## config.mk

```make
export PLATFORM = asap7
export DESIGN_NAME = uart_receiver
export DESIGN_NICKNAME = d
export VERILOG_FILES = /design/src/rtl/uart_receiver.sv
export SDC_FILE = /design/constraint.sdc
export NUM_CORES = 1
export LEC_CHECK = 0
export ABC_CLOCK_PERIOD_IN_PS = 430
export BUFFER_PORTS_ARGS = -buffer_cell BUFx2_ASAP7_75t_R
export CAP_MARGIN = 20
export CORE_ASPECT_RATIO = 1.4
export CORE_UTILIZATION = 50
export CORNER = BC
export DETAILED_ROUTE_END_ITERATION = 8
export GPL_ROUTABILITY_DRIVEN = 0
export PLACE_DENSITY_LB_ADDON = 0.3
export SLEW_MARGIN = 5
export SYNTH_ARGS = -nofsm -noshare
export SYNTH_HDL_FRONTEND = slang
export SYNTH_SLANG_ARGS = --single-unit
```

## constraint.sdc

```tcl
# times in ps, capacitances in fF
create_clock -name clk -period 430 [get_ports clk]
set_clock_uncertainty 20 [all_clocks]
set_input_delay 21.5 -clock clk [delete_from_list [all_inputs] [get_ports clk]]
set_output_delay 21.5 -clock clk [all_outputs]
set_load 5 [all_outputs]
```

## src/rtl/uart_receiver.sv

```systemverilog
// UART receiver: oversampled start/data/parity/stop framing with error flags.
// Latency: data_valid one cycle after the mid-stop-bit sample; 2 extra input cycles with UART_RX_SYNC_EN.
// Backpressure: none; data_valid is a one-cycle pulse and data_out/flags hold until the next frame.
// Optional macro UART_RX_SYNC_EN: two-flop synchronizer on serial_in (default: line used directly).
module uart_receiver #(
    parameter int COUNTS_PER_BIT  = 434,
    parameter int DATA_BITS       = 8,
    parameter int CLOCK_CTR_WIDTH = 32
) (
    input  logic                 clk,
    input  logic                 rst,
    input  logic                 serial_in,
    input  logic [1:0]           parity_type,
    output logic [DATA_BITS-1:0] data_out,
    output logic                 data_valid,
    output logic                 parity_error,
    output logic                 framing_error,
    output logic                 busy
);

    typedef enum logic [2:0] {
        RX_IDLE   = 3'd0,
        RX_START  = 3'd1,
        RX_DATA   = 3'd2,
        RX_PARITY = 3'd3,
        RX_STOP   = 3'd4
    } state_t;

    // Sample points: half a bit into the start bit, then once per full bit period.
    localparam logic [CLOCK_CTR_WIDTH-1:0] CTR_HALF = CLOCK_CTR_WIDTH'(COUNTS_PER_BIT / 2 - 1);
    localparam logic [CLOCK_CTR_WIDTH-1:0] CTR_FULL = CLOCK_CTR_WIDTH'(COUNTS_PER_BIT - 1);
    localparam logic [4:0]                 LAST_IDX = 5'(DATA_BITS - 1);

    state_t                     state;
    logic [CLOCK_CTR_WIDTH-1:0] clock_ctr;
    logic [4:0]                 bit_idx;
    logic [DATA_BITS-1:0]       shift_reg;
    logic [DATA_BITS-1:0]       shift_nxt;
    logic [1:0]                 par_mode;
    logic                       par_err_pend;
    logic                       par_exp;
    logic                       rx_s;
    logic                       ctr_half;
    logic                       ctr_full;

`ifdef UART_RX_SYNC_EN
    logic sync_1;
    logic sync_2;

    // Two-flop synchronizer; resets to the idle-high line level.
    always_ff @(posedge clk) begin
        if (rst) begin
            sync_1 <= 1'b1;
            sync_2 <= 1'b1;
        end else begin
            sync_1 <= serial_in;
            sync_2 <= sync_1;
        end
    end

    assign rx_s = sync_2;
`else
    assign rx_s = serial_in;
`endif

    assign ctr_half = (clock_ctr == CTR_HALF);
    assign ctr_full = (clock_ctr == CTR_FULL);
    assign busy     = (state != RX_IDLE);

    // Expected parity bit from the fully shifted payload (odd: 1 when the payload has an even count of ones).
    assign par_exp = (par_mode == 2'd1) ? ~^shift_reg : ^shift_reg;

    // Next payload value: LSB-first, so the new sample enters at the top.
    always_comb begin
        shift_nxt                = shift_reg >> 1;
        shift_nxt[DATA_BITS-1]   = rx_s;
    end

    // Receive FSM with bit timing, payload shifting and registered result outputs.
    always_ff @(posedge clk) begin
        if (rst) begin
            state         <= RX_IDLE;
            clock_ctr     <= '0;
            bit_idx       <= '0;
            shift_reg     <= '0;
            par_mode      <= 2'd0;
            par_err_pend  <= 1'b0;
            data_out      <= '0;
            data_valid    <= 1'b0;
            parity_error  <= 1'b0;
            framing_error <= 1'b0;
        end else begin
            data_valid <= 1'b0;
            case (state)
                RX_IDLE: begin
                    // Parity mode is tracked while idle and frozen once a frame starts.
                    par_mode     <= (parity_type == 2'd3) ? 2'd0 : parity_type;
                    clock_ctr    <= '0;
                    bit_idx      <= '0;
                    par_err_pend <= 1'b0;
                    if (!rx_s) begin
                        state <= RX_START;
                    end
                end
                RX_START: begin
                    if (ctr_half) begin
                        clock_ctr <= '0;
                        // A line already back high mid start bit was a glitch.
                        state     <= rx_s ? RX_IDLE : RX_DATA;
                    end else begin
                        clock_ctr <= clock_ctr + CLOCK_CTR_WIDTH'(1);
                    end
                end
                RX_DATA: begin
                    if (ctr_full) begin
                        clock_ctr <= '0;
                        shift_reg <= shift_nxt;
                        if (bit_idx == LAST_IDX) begin
                            bit_idx <= '0;
                            state   <= (par_mode == 2'd1 || par_mode == 2'd2) ? RX_PARITY : RX_STOP;
                        end else begin
                            bit_idx <= bit_idx + 5'd1;
                        end
                    end else begin
                        clock_ctr <= clock_ctr + CLOCK_CTR_WIDTH'(1);
                    end
                end
                RX_PARITY: begin
                    if (ctr_full) begin
                        clock_ctr    <= '0;
                        par_err_pend <= (rx_s != par_exp);
                        state        <= RX_STOP;
                    end else begin
                        clock_ctr <= clock_ctr + CLOCK_CTR_WIDTH'(1);
                    end
                end
                RX_STOP: begin
                    if (ctr_full) begin
                        // Payload is delivered even when a flag is raised.
                        clock_ctr     <= '0;
                        data_out      <= shift_reg;
                        parity_error  <= par_err_pend;
                        framing_error <= ~rx_s;
                        data_valid    <= 1'b1;
                        state         <= RX_IDLE;
                    end else begin
                        clock_ctr <= clock_ctr + CLOCK_CTR_WIDTH'(1);
                    end
                end
                default: begin
                    state     <= RX_IDLE;
                    clock_ctr <= '0;
                    bit_idx   <= '0;
                end
            endcase
        end
    end

endmodule

```

==> metrics.cfg, run 1 <==
[setup_path]
end_kind = flip-flop
arrival_ps = 330
critPathLaunchType = flip-flop
required_ps = 454
crit_fanout = 31
timing_worst_setup_path_type = reg2reg
reg2reg_slack_ps = 124

[timing]
tns_ps = 0
finalSetupViolations = 0
min_period_ps = 306
clock.fmax_mhz = 3270
hold_viol = 0
slew_violations = 0
finalCritPeriodShare = 0.712
worstMarginPinSlew_ps = 152
grt_setup_unrepaired = no
relSlewSlack = 0.525

[synth]
post-synth-top-count-cell = DFFHQNx1
ys_top_cells_by_area = DFFHQNx1 (42%), NAND2x1 (8.9%), AND3x1 (7.0%), OA211x2 (6.2%), OR3x1 (3.4%)
synth_top_area_frac = 0.416
ys_ff_latch = 62
synth_cell_types = 30
ys_warn_count = 1
yosysSeqAreaShare = 0.416
dominantRegCellSynth = DFFHQNx1
synth.avg_cell_area_um2 = 0.130
synthesis.area_um2 = 43.5
yosysTopAreaCell = DFFHQNx1
postSynthCellCount = 334
synth_common_cells = DFFHQNx1 (62), NAND2x1 (44), AND3x1 (35)
async_flop_share = 0
syn_nets = 339

[job]
maxCapViolCount = 0

[clock_tree]
post-cts-setup-buffers = 0
clkLatencyLatePin_ps = 46
cts_root_buf = BUFx4
clk_path_buf_depth = 2
cts_tree = done
htreeDepth = 3
numCtsBuffers = 9
path_clk_slew_ps = 16
cts_sinks = 62
cts_resized = 0

[power]
swShare = 0.301
powerDensity_nw_per_um2 = 10200
intPower_uw = 344
p_switching_uw = 148
pwr-share-clk = 0.304
sequentialPowerShare = 0.480
power_frac_comb = 0.215
power.total_uw = 492
peakVddDrop_mv = 2.58
p_leak_uw = 0.0311

[min_path]
hold_path.class = in2reg

[global_routing]
grt_start_max_net_pins = 32
grt_pass1_vias = 2784
grt_pass1_wl_um = 1160
grtUsageTotal = 0.0688
grt_overflow = 0

[floorplanning]
die_y_um = 13.0
core_area_um2 = 84.6
ioPinCount = 17
initial_core_util = 0.514
dieArea_um2 = 129
fp-row-count = 40
die_x_um = 9.88

[drt]
ant_nets = 0
routed_via_density = 6.52
drc_errors = 0
firstDrtPassIters = 3
wl_per_cell_um = 1.50
num_vias = 2884
drt_iter0_markers = 69
totalWireLength_um = 665

[cells_and_area]
layout-drive-gt1-share = 0.334
syn2layout_area_growth_pct = 10.4
nNetsFinal = 362
diodes = 0
fillCellCount = 473
largest_reg_flops = 32

[placement]
hpwl_um = 483
io_buffer_count = 16

[run_status]
status = finished clean

## kinds of logic after synthesis
kind of cell,synth area share
DFF,0.416
xor gates and xnor gates,0.0516
buffers and inverters,0.0590
AOI/OAI and AO/OA,0.140
and+or+nand+nor,0.334
## metrics by stage
| stage | utilization | std cells | area (um2) | hold WS [ps] | worst slack (ps) |
|---|---|---|---|---|---|
| 3_3_place_gp | 0.541 | 416 | 45.8 | 21.6 | 123 |
| 2_1_floorplan | - | 334 | 43.5 | 12.6 | 150 |
| 5_1_grt | 0.568 | 442 | 48.0 | 1.51 | 114 |
| 3_5_place_dp | 0.541 | 416 | 45.8 | 22.4 | 120 |
| 4_1_cts | 0.568 | 442 | 48.0 | 0.132 | 125 |
| 6_report | 0.568 | 442 | 48.0 | 1.59 | 124 |
## critical path, cell delays in order, from the launching register on
cell      delay (ps)
DFFHQNx1          51
AND4x1            24
AND5x1            38
AO32x1            25
OA211x2           21
NOR2x1            56
OA211x2           62
## power groups by stage
stage          logic, uW  clock network [uW]  registers, uW
2_1_floorplan        106                   0            237
3_3_place_gp         102                   0            244
3_5_place_dp         102                   0            244
4_1_cts              106                 151            236
5_1_grt              111                 157            237
6_report             106                 150            236
## layout make-up
type / count / area [um2] / share of cell area
Timing Repair Buffer: 26 / 1.90 / 0.0395
Clock buffer: 13 / 1.30 / 0.0270
Inverter: 31 / 1.36 / 0.0282
Clock inverter: 3 / 0.219 / 0.00455
Sequential cell: 62 / 18.1 / 0.376
Multi-Input combinational cell: 227 / 22.8 / 0.476
Tap cell: 80 / 2.33 / 0.0486
## routing by layer
metal	routed length (um)	GRT usage	vias to the layer above	part of all wire
M7	0	0	-	0
M6	0	0	0	0
M5	17	0.0267	0	0.026
M4	38	0.0198	22	0.057
M3	370	0.156	89	0.56
M2	239	0.130	1575	0.36
M1	-	-	1198	-
## cell usage in the layout (no fill, tap or decap), drive strengths merged, types with 3 or more instances in the layout
cell type  netlist  routed
OR5              5       5
AND4             8       8
OR2             11      11
INV             31      34
OR4              4       4
AND2            14      14
AO32             3       3
OR3             21      21
AND3            35      35
AO21             5       5
XOR2             5       5
NOR2            14      14
DFFHQN          62      62
OA211           23      23
OA21            10      10
BUF             14      39
XNOR2            9       9
NAND2           44      44
OAI21            8       8
## worst paths after layout
| check | from | to | cells after the start |
|---|---|---|---|
| worst max-delay path | clock_ctr[25] | clock_ctr[15] | 6 |
| worst min-delay path | parity_type[1] | par_mode[1] | 6 |
| worst max register to register | clock_ctr[25] | clock_ctr[15] | 6 |
| worst min register to register | clock_ctr[31] | clock_ctr[31] | 2 |
## what timing repair did
item,4_1_cts,5_1_grt
hold buffers,10,0
setup endpoints to repair,0,0
hold endpoints to repair,8,0
(Power assumes the default switching activity.)
==> inputs of run 2 (changes only) <==
--- a/config.mk
+++ b/config.mk
@@ -5,7 +5,7 @@
 export SDC_FILE = /design/constraint.sdc
 export NUM_CORES = 1
 export LEC_CHECK = 0
-export ABC_CLOCK_PERIOD_IN_PS = 430
+export ABC_CLOCK_PERIOD_IN_PS = 265
 export BUFFER_PORTS_ARGS = -buffer_cell BUFx2_ASAP7_75t_R
 export CAP_MARGIN = 20
 export CORE_ASPECT_RATIO = 1.4
==> constraint.sdc (replaced) <==
# times in ps, capacitances in fF
create_clock -name clk -period 265 [get_ports clk]
set_clock_uncertainty 20 [all_clocks]
set_input_delay 13.25 -clock clk [delete_from_list [all_inputs] [get_ports clk]]
set_output_delay 13.25 -clock clk [all_outputs]
set_load 5 [all_outputs]
==> run 2 against run 1 <==
Effect of this change: sequential cell count unchanged; cell area rose by 5.8%; highest routed layer unchanged; critical path type unchanged; clock power rose by 80%; largest cell class unchanged; power increased by 71%.
==> metrics.cfg, run 2 (synthesis gave the netlist of run 1 again) <==
[timing]
finalCritPeriodShare = 0.959  ; +0.247
grt_setup_unrepaired = no
hold_viol = 0  ; unchanged
final.setup.worst_slack_ps = 10.9  ; -113 ps
min_period_ps = 254  ; -52.1 ps
worstMarginPinSlew_ps = 126  ; -26.3 ps
relSlewSlack = 0.607  ; +0.0822
finalSetupViolations = 0  ; unchanged
fin_hold_ws_ps = 1.16  ; -0.429 ps
clock.fmax_mhz = 3940  ; +21%
slew_violations = 0  ; unchanged

[setup_path]
critPathLaunchType = flip-flop
arrival_ps = 272  ; -58 ps
required_ps = 283  ; -171 ps
end_kind = flip-flop
setup.worst_path.start = clock_ctr[4]
crit_buf_inv = 1  ; +1
crit_fanout = 11  ; -65%
regToRegStartpoint = clock_ctr[4]
max_stage_delay_ps = 39  ; -23 ps
timing_worst_setup_path_type = reg2reg
critPathTopFamily = simple AND/OR/NAND/NOR gates
crit_chain = OR5x1, OR5x1, OR3x1, BUFx6f, OR3x1, XOR2x2, AND2x2
slowest_stage = DFFHQNx1

[clock_tree]
post-cts-setup-buffers = 0  ; unchanged
cts_root_buf = BUFx4
cts_sinks = 62  ; unchanged
htreeDepth = 3  ; unchanged
cts_tree = done
numCtsBuffers = 9  ; unchanged
clkLatencyLatePin_ps = 45  ; about the same
path_clk_slew_ps = 15  ; -2 ps
clk_path_buf_depth = 2  ; unchanged

[drt]
ant_nets = 0  ; unchanged
drc_errors = 0  ; unchanged
wl_m3_um = 373  ; +0.81%
firstDrtPassIters = 4  ; +1
wl_m4_um = 27  ; -29%
wl_per_cell_um = 1.43  ; -4.9%
wl_m2_um = 246  ; +2.9%
drt_iter0_markers = 49  ; -29%
routed_via_density = 6.20  ; -4.9%
totalWireLength_um = 671  ; +0.90%
topRoutingLayerUsed = M5
num_vias = 2909  ; +0.87%

[cells_and_area]
fin_area_um2 = 50.8  ; +5.8%
diodes = 0  ; unchanged
multi_input_area_um2 = 22.8  ; unchanged
largest_reg_flops = 32  ; unchanged
final_cell_mix = DFFHQNx1 (62), NAND2x1 (44), AND3x1 (35)
fin_util = 0.601  ; +0.0328
fillCellCount = 456  ; -3.6%
final_common_cell = DFFHQNx1
seq_area_um2 = 18.1  ; unchanged
syn2layout_area_growth_pct = 16.8
instances_no_fill = 469  ; +6.1%
layout-drive-gt1-share = 0.380  ; +0.0462
nNetsFinal = 390  ; +7.7%

[placement]
place_area_um2 = 48.3  ; +5.5%
hpwl_um = 489  ; +1.1%
io_buffer_count = 16  ; unchanged
placedCellCount = 443  ; +6.5%
pre_cts_ws_ps = 8.33  ; -111 ps

[floorplanning]
dieArea_um2 = 129  ; unchanged
die_x_um = 9.88  ; unchanged
ioPinCount = 17  ; unchanged
initial_core_util = 0.514  ; unchanged
fp-row-count = 40  ; unchanged
core_area_um2 = 84.6  ; unchanged
die_y_um = 13.0  ; unchanged

[power]
peakVddDrop_mv = 4.36  ; +69%
p_leak_uw = 0.0357  ; +15%
powerDensity_nw_per_um2 = 16600  ; +62%

[global_routing]
grt_pass1_wl_um = 1180  ; +1.8%
grt_pass1_vias = 2861  ; +2.8%
grt_start_max_net_pins = 32  ; unchanged
grtUsageTotal = 0.0708  ; +0.00209
grt_overflow = 0  ; unchanged

[run_status]
status = finished clean

[job]
maxCapViolCount = 0  ; unchanged

[min_path]
hold_path_startpoint = serial_in
hold_path.class = in2reg

[run 2: metal layers]
layer  up-vias  GRT usage
M1        1253          -
M2        1561      0.132
M3          74      0.157
M4          21     0.0188
M5           0     0.0372
M6           0          0
M7           -          0
[run 2: worst paths after layout]
path,endpoint,slack (ps),cells past startpoint
min reg2reg,clock_ctr[24],28,2
max,clock_ctr[30],11,7
max reg2reg,clock_ctr[30],11,7
min,shift_reg[7],1,4
[run 2: what timing repair did]
action                                 in CTS  in global routing
endpoints found under the hold margin      18                  0
hold buffers                               11                  0
gates resized for setup                     0                  0
[run 2: layout make-up]
cell class / instances / area share
multi-input cells: 227 / 0.450
flip-flops and latches: 62 / 0.356
repair buffers: 54 / 0.0887
well taps: 80 / 0.0459
clock buffers: 15 / 0.0330
inverters: 31 / 0.0267
[run 2: metrics by stage]
step	total power (uW)	TNS (ps)
2_1_floorplan	555	-35.1
3_3_place_gp	579	0
3_5_place_dp	580	0
4_1_cts	846	0
5_1_grt	868	0
6_report	843	0
[run 2: power breakdown]
group / total [uW] / switching, uW / leakage (uW) / internal [uW]
Clock: 270 / 119 / 0.00132 / 150
Sequential: 375 / 7.20 / 0.0102 / 367
Combinational: 199 / 107 / 0.0242 / 92.2
Total: 843 / 233 / 0.0357 / 610
[run 2: worst register-to-register path, stage by stage, from the launching register on]
cell	delay, ps
DFFHQNx1	39
OR5x1	37
OR5x1	37
OR3x1	24
BUFx6f	16
OR3x1	32
XOR2x2	28
AND2x2	14
==> inputs of run 3 (changes only) <==
==> constraint.sdc (replaced) <==
# times in ps, capacitances in fF
create_clock -name clk -period 265 [get_ports clk]
set_clock_uncertainty 20 [all_clocks]
set_input_delay 53 -clock clk [delete_from_list [all_inputs] [get_ports clk]]
set_output_delay 53 -clock clk [all_outputs]
set_load 5 [all_outputs]
==> run 3 against run 2 <==
Effect of this change: critical path depth is 2 lower; via count decreased by 1.9%; critical endpoint is now busy; sequential share of layout area rose by 0.37 points; core utilization decreased by 0.62 points; cell area is 1.0% lower; worst setup slack lost 0.21 ps; count of clock-buffer cells in the layout shrank 1; register-to-register slack about the same; first-iteration DRC count up 29%.
==> metrics.cfg, run 3 (synthesis gave the netlist of run 1 again) <==
[placement]
io_buffer_count = 16  ; unchanged
pre_cts_ws_ps = 8.90  ; +0.568 ps
hpwl_um = 505  ; +3.4%

[power]
p_leak_uw = 0.0355  ; -0.63%
power.total_uw = 840  ; -0.43%
powerDensity_nw_per_um2 = 16700  ; +0.61%
peakVddDrop_mv = 4.04  ; -7.4%

[setup_path]
end_kind = primary output
timing_worst_setup_path_type = reg2out
crit_fanout = 7  ; -4
reg2reg_depth = 7  ; unchanged
arrival_ps = 181  ; -91 ps
required_ps = 192  ; -91 ps
critPathLaunchType = flip-flop

[cells_and_area]
syn2layout_area_growth_pct = 15.6
diodes = 0  ; unchanged
fillCellCount = 465  ; +2.0%
final_cell_mix = DFFHQNx1 (62), NAND2x1 (44), AND3x1 (35)
layout-drive-gt1-share = 0.367  ; -0.0130
nNetsFinal = 381  ; -2.3%
final_common_cell = DFFHQNx1
largest_reg_flops = 32  ; unchanged
fin_util = 0.594  ; -0.00621

[floorplanning]
die_x_um = 9.88  ; unchanged
ioPinCount = 17  ; unchanged
die_y_um = 13.0  ; unchanged
fp-row-count = 40  ; unchanged
dieArea_um2 = 129  ; unchanged
initial_core_util = 0.514  ; unchanged
core_area_um2 = 84.6  ; unchanged

[timing]
clock.fmax_mhz = 3930  ; about the same
min_period_ps = 254  ; +0.211 ps
grt_setup_unrepaired = no
worstMarginPinSlew_ps = 68.0  ; -57.6 ps
hold_viol = 0  ; unchanged
relSlewSlack = 0.787  ; +0.180
finalSetupViolations = 0  ; unchanged
final.setup.worst_slack_ps = 10.7  ; -0.211 ps
finalCritPeriodShare = 0.960  ; about the same
slew_violations = 0  ; unchanged
tns_ps = 0  ; unchanged

[global_routing]
grt_overflow = 0  ; unchanged
m3_usage = 0.161  ; +0.00389
m2_usage = 0.128  ; -0.00370
grt_pass1_wl_um = 1180  ; -0.34%
grtUsageTotal = 0.0711  ; +0.000221
grt_start_max_net_pins = 32  ; unchanged
grt_pass1_vias = 2805  ; -2.0%
grtUsagem4 = 0.0217  ; +0.00283
grt.busiest_layer = M3

[job]
maxCapViolCount = 0  ; unchanged

[run_status]
status = finished clean

[clock_tree]
htreeDepth = 3  ; unchanged
cts_resized = 0  ; unchanged
numCtsBuffers = 9  ; unchanged
cts_tree = done
clk_path_buf_depth = 2  ; unchanged
clkLatencyLatePin_ps = 46  ; about the same
cts_root_buf = BUFx4
path_clk_slew_ps = 15  ; about the same
cts_sinks = 62  ; unchanged
cts_hold_buf = 0  ; -11

[min_path]
hold_path.class = in2reg
holdPathStages = 2  ; -2

[drt]
drt_iter0_markers = 63  ; +29%
ant_nets = 0  ; unchanged
drc_errors = 0  ; unchanged
firstDrtPassIters = 3  ; -1
wl_per_cell_um = 1.46  ; +2.0%
routed_via_density = 6.19  ; -0.22%
num_vias = 2853  ; -1.9%
totalWireLength_um = 673  ; +0.30%

==> run 3: power by group <==
group / switching, uW / internal, uW
clock: 129 / 142
combinational: 106 / 89.0
sequential: 6.89 / 367
total: 242 / 598
==> run 3: stage by stage <==
stage	std cells	area (um2)	hold slack (ps)
after floorplan	334	43.5	24.7
after global placement	444	48.5	27.1
after detailed placement	444	48.5	27.5
after CTS	460	50.2	3.03
after global routing	461	50.3	2.14
final	461	50.3	4.18
==> run 3: routing by layer <==
| metal | routed length [um] | vias to the layer above |
|---|---|---|
| M1 | - | 1236 |
| M2 | 250 | 1536 |
| M3 | 372 | 61 |
| M4 | 26 | 20 |
| M5 | 24 | 0 |
| M6 | 0 | 0 |
| M7 | 0 | - |
==> run 3: area by class of cell <==
type                       instances  area [um2]  area share
multi-input combinational        227        22.8       0.454
clock inverter                     2       0.146     0.00290
inverter                          31        1.36      0.0270
sequential                        62        18.1       0.360
timing repair buffer              45        3.94      0.0783
tap                               80        2.33      0.0464
clock buffer                      14        1.57      0.0313
==> run 3: worst max-delay path: stages, from the launching register on <==
cell	delay, ps
DFFHQNx1	44
BUFx3	21
AND3x1	22
BUFx3	18
INVx1	8
BUFx2	20
==> run 3: path summary, 6_finish.rpt <==
path	start	endpoint	slack, ps
setup / recovery	state[0]	busy	11
hold / removal	rst	par_mode[1]	4
setup reg to reg	clock_ctr[4]	clock_ctr[30]	11
hold reg to reg	clock_ctr[10]	clock_ctr[10]	28
==> run 3: what timing repair did <==
action | in CTS | in global routing
setup buffers | 0 | 1
setup endpoints to repair | 0 | 1
endpoints found under the hold margin | 0 | 0
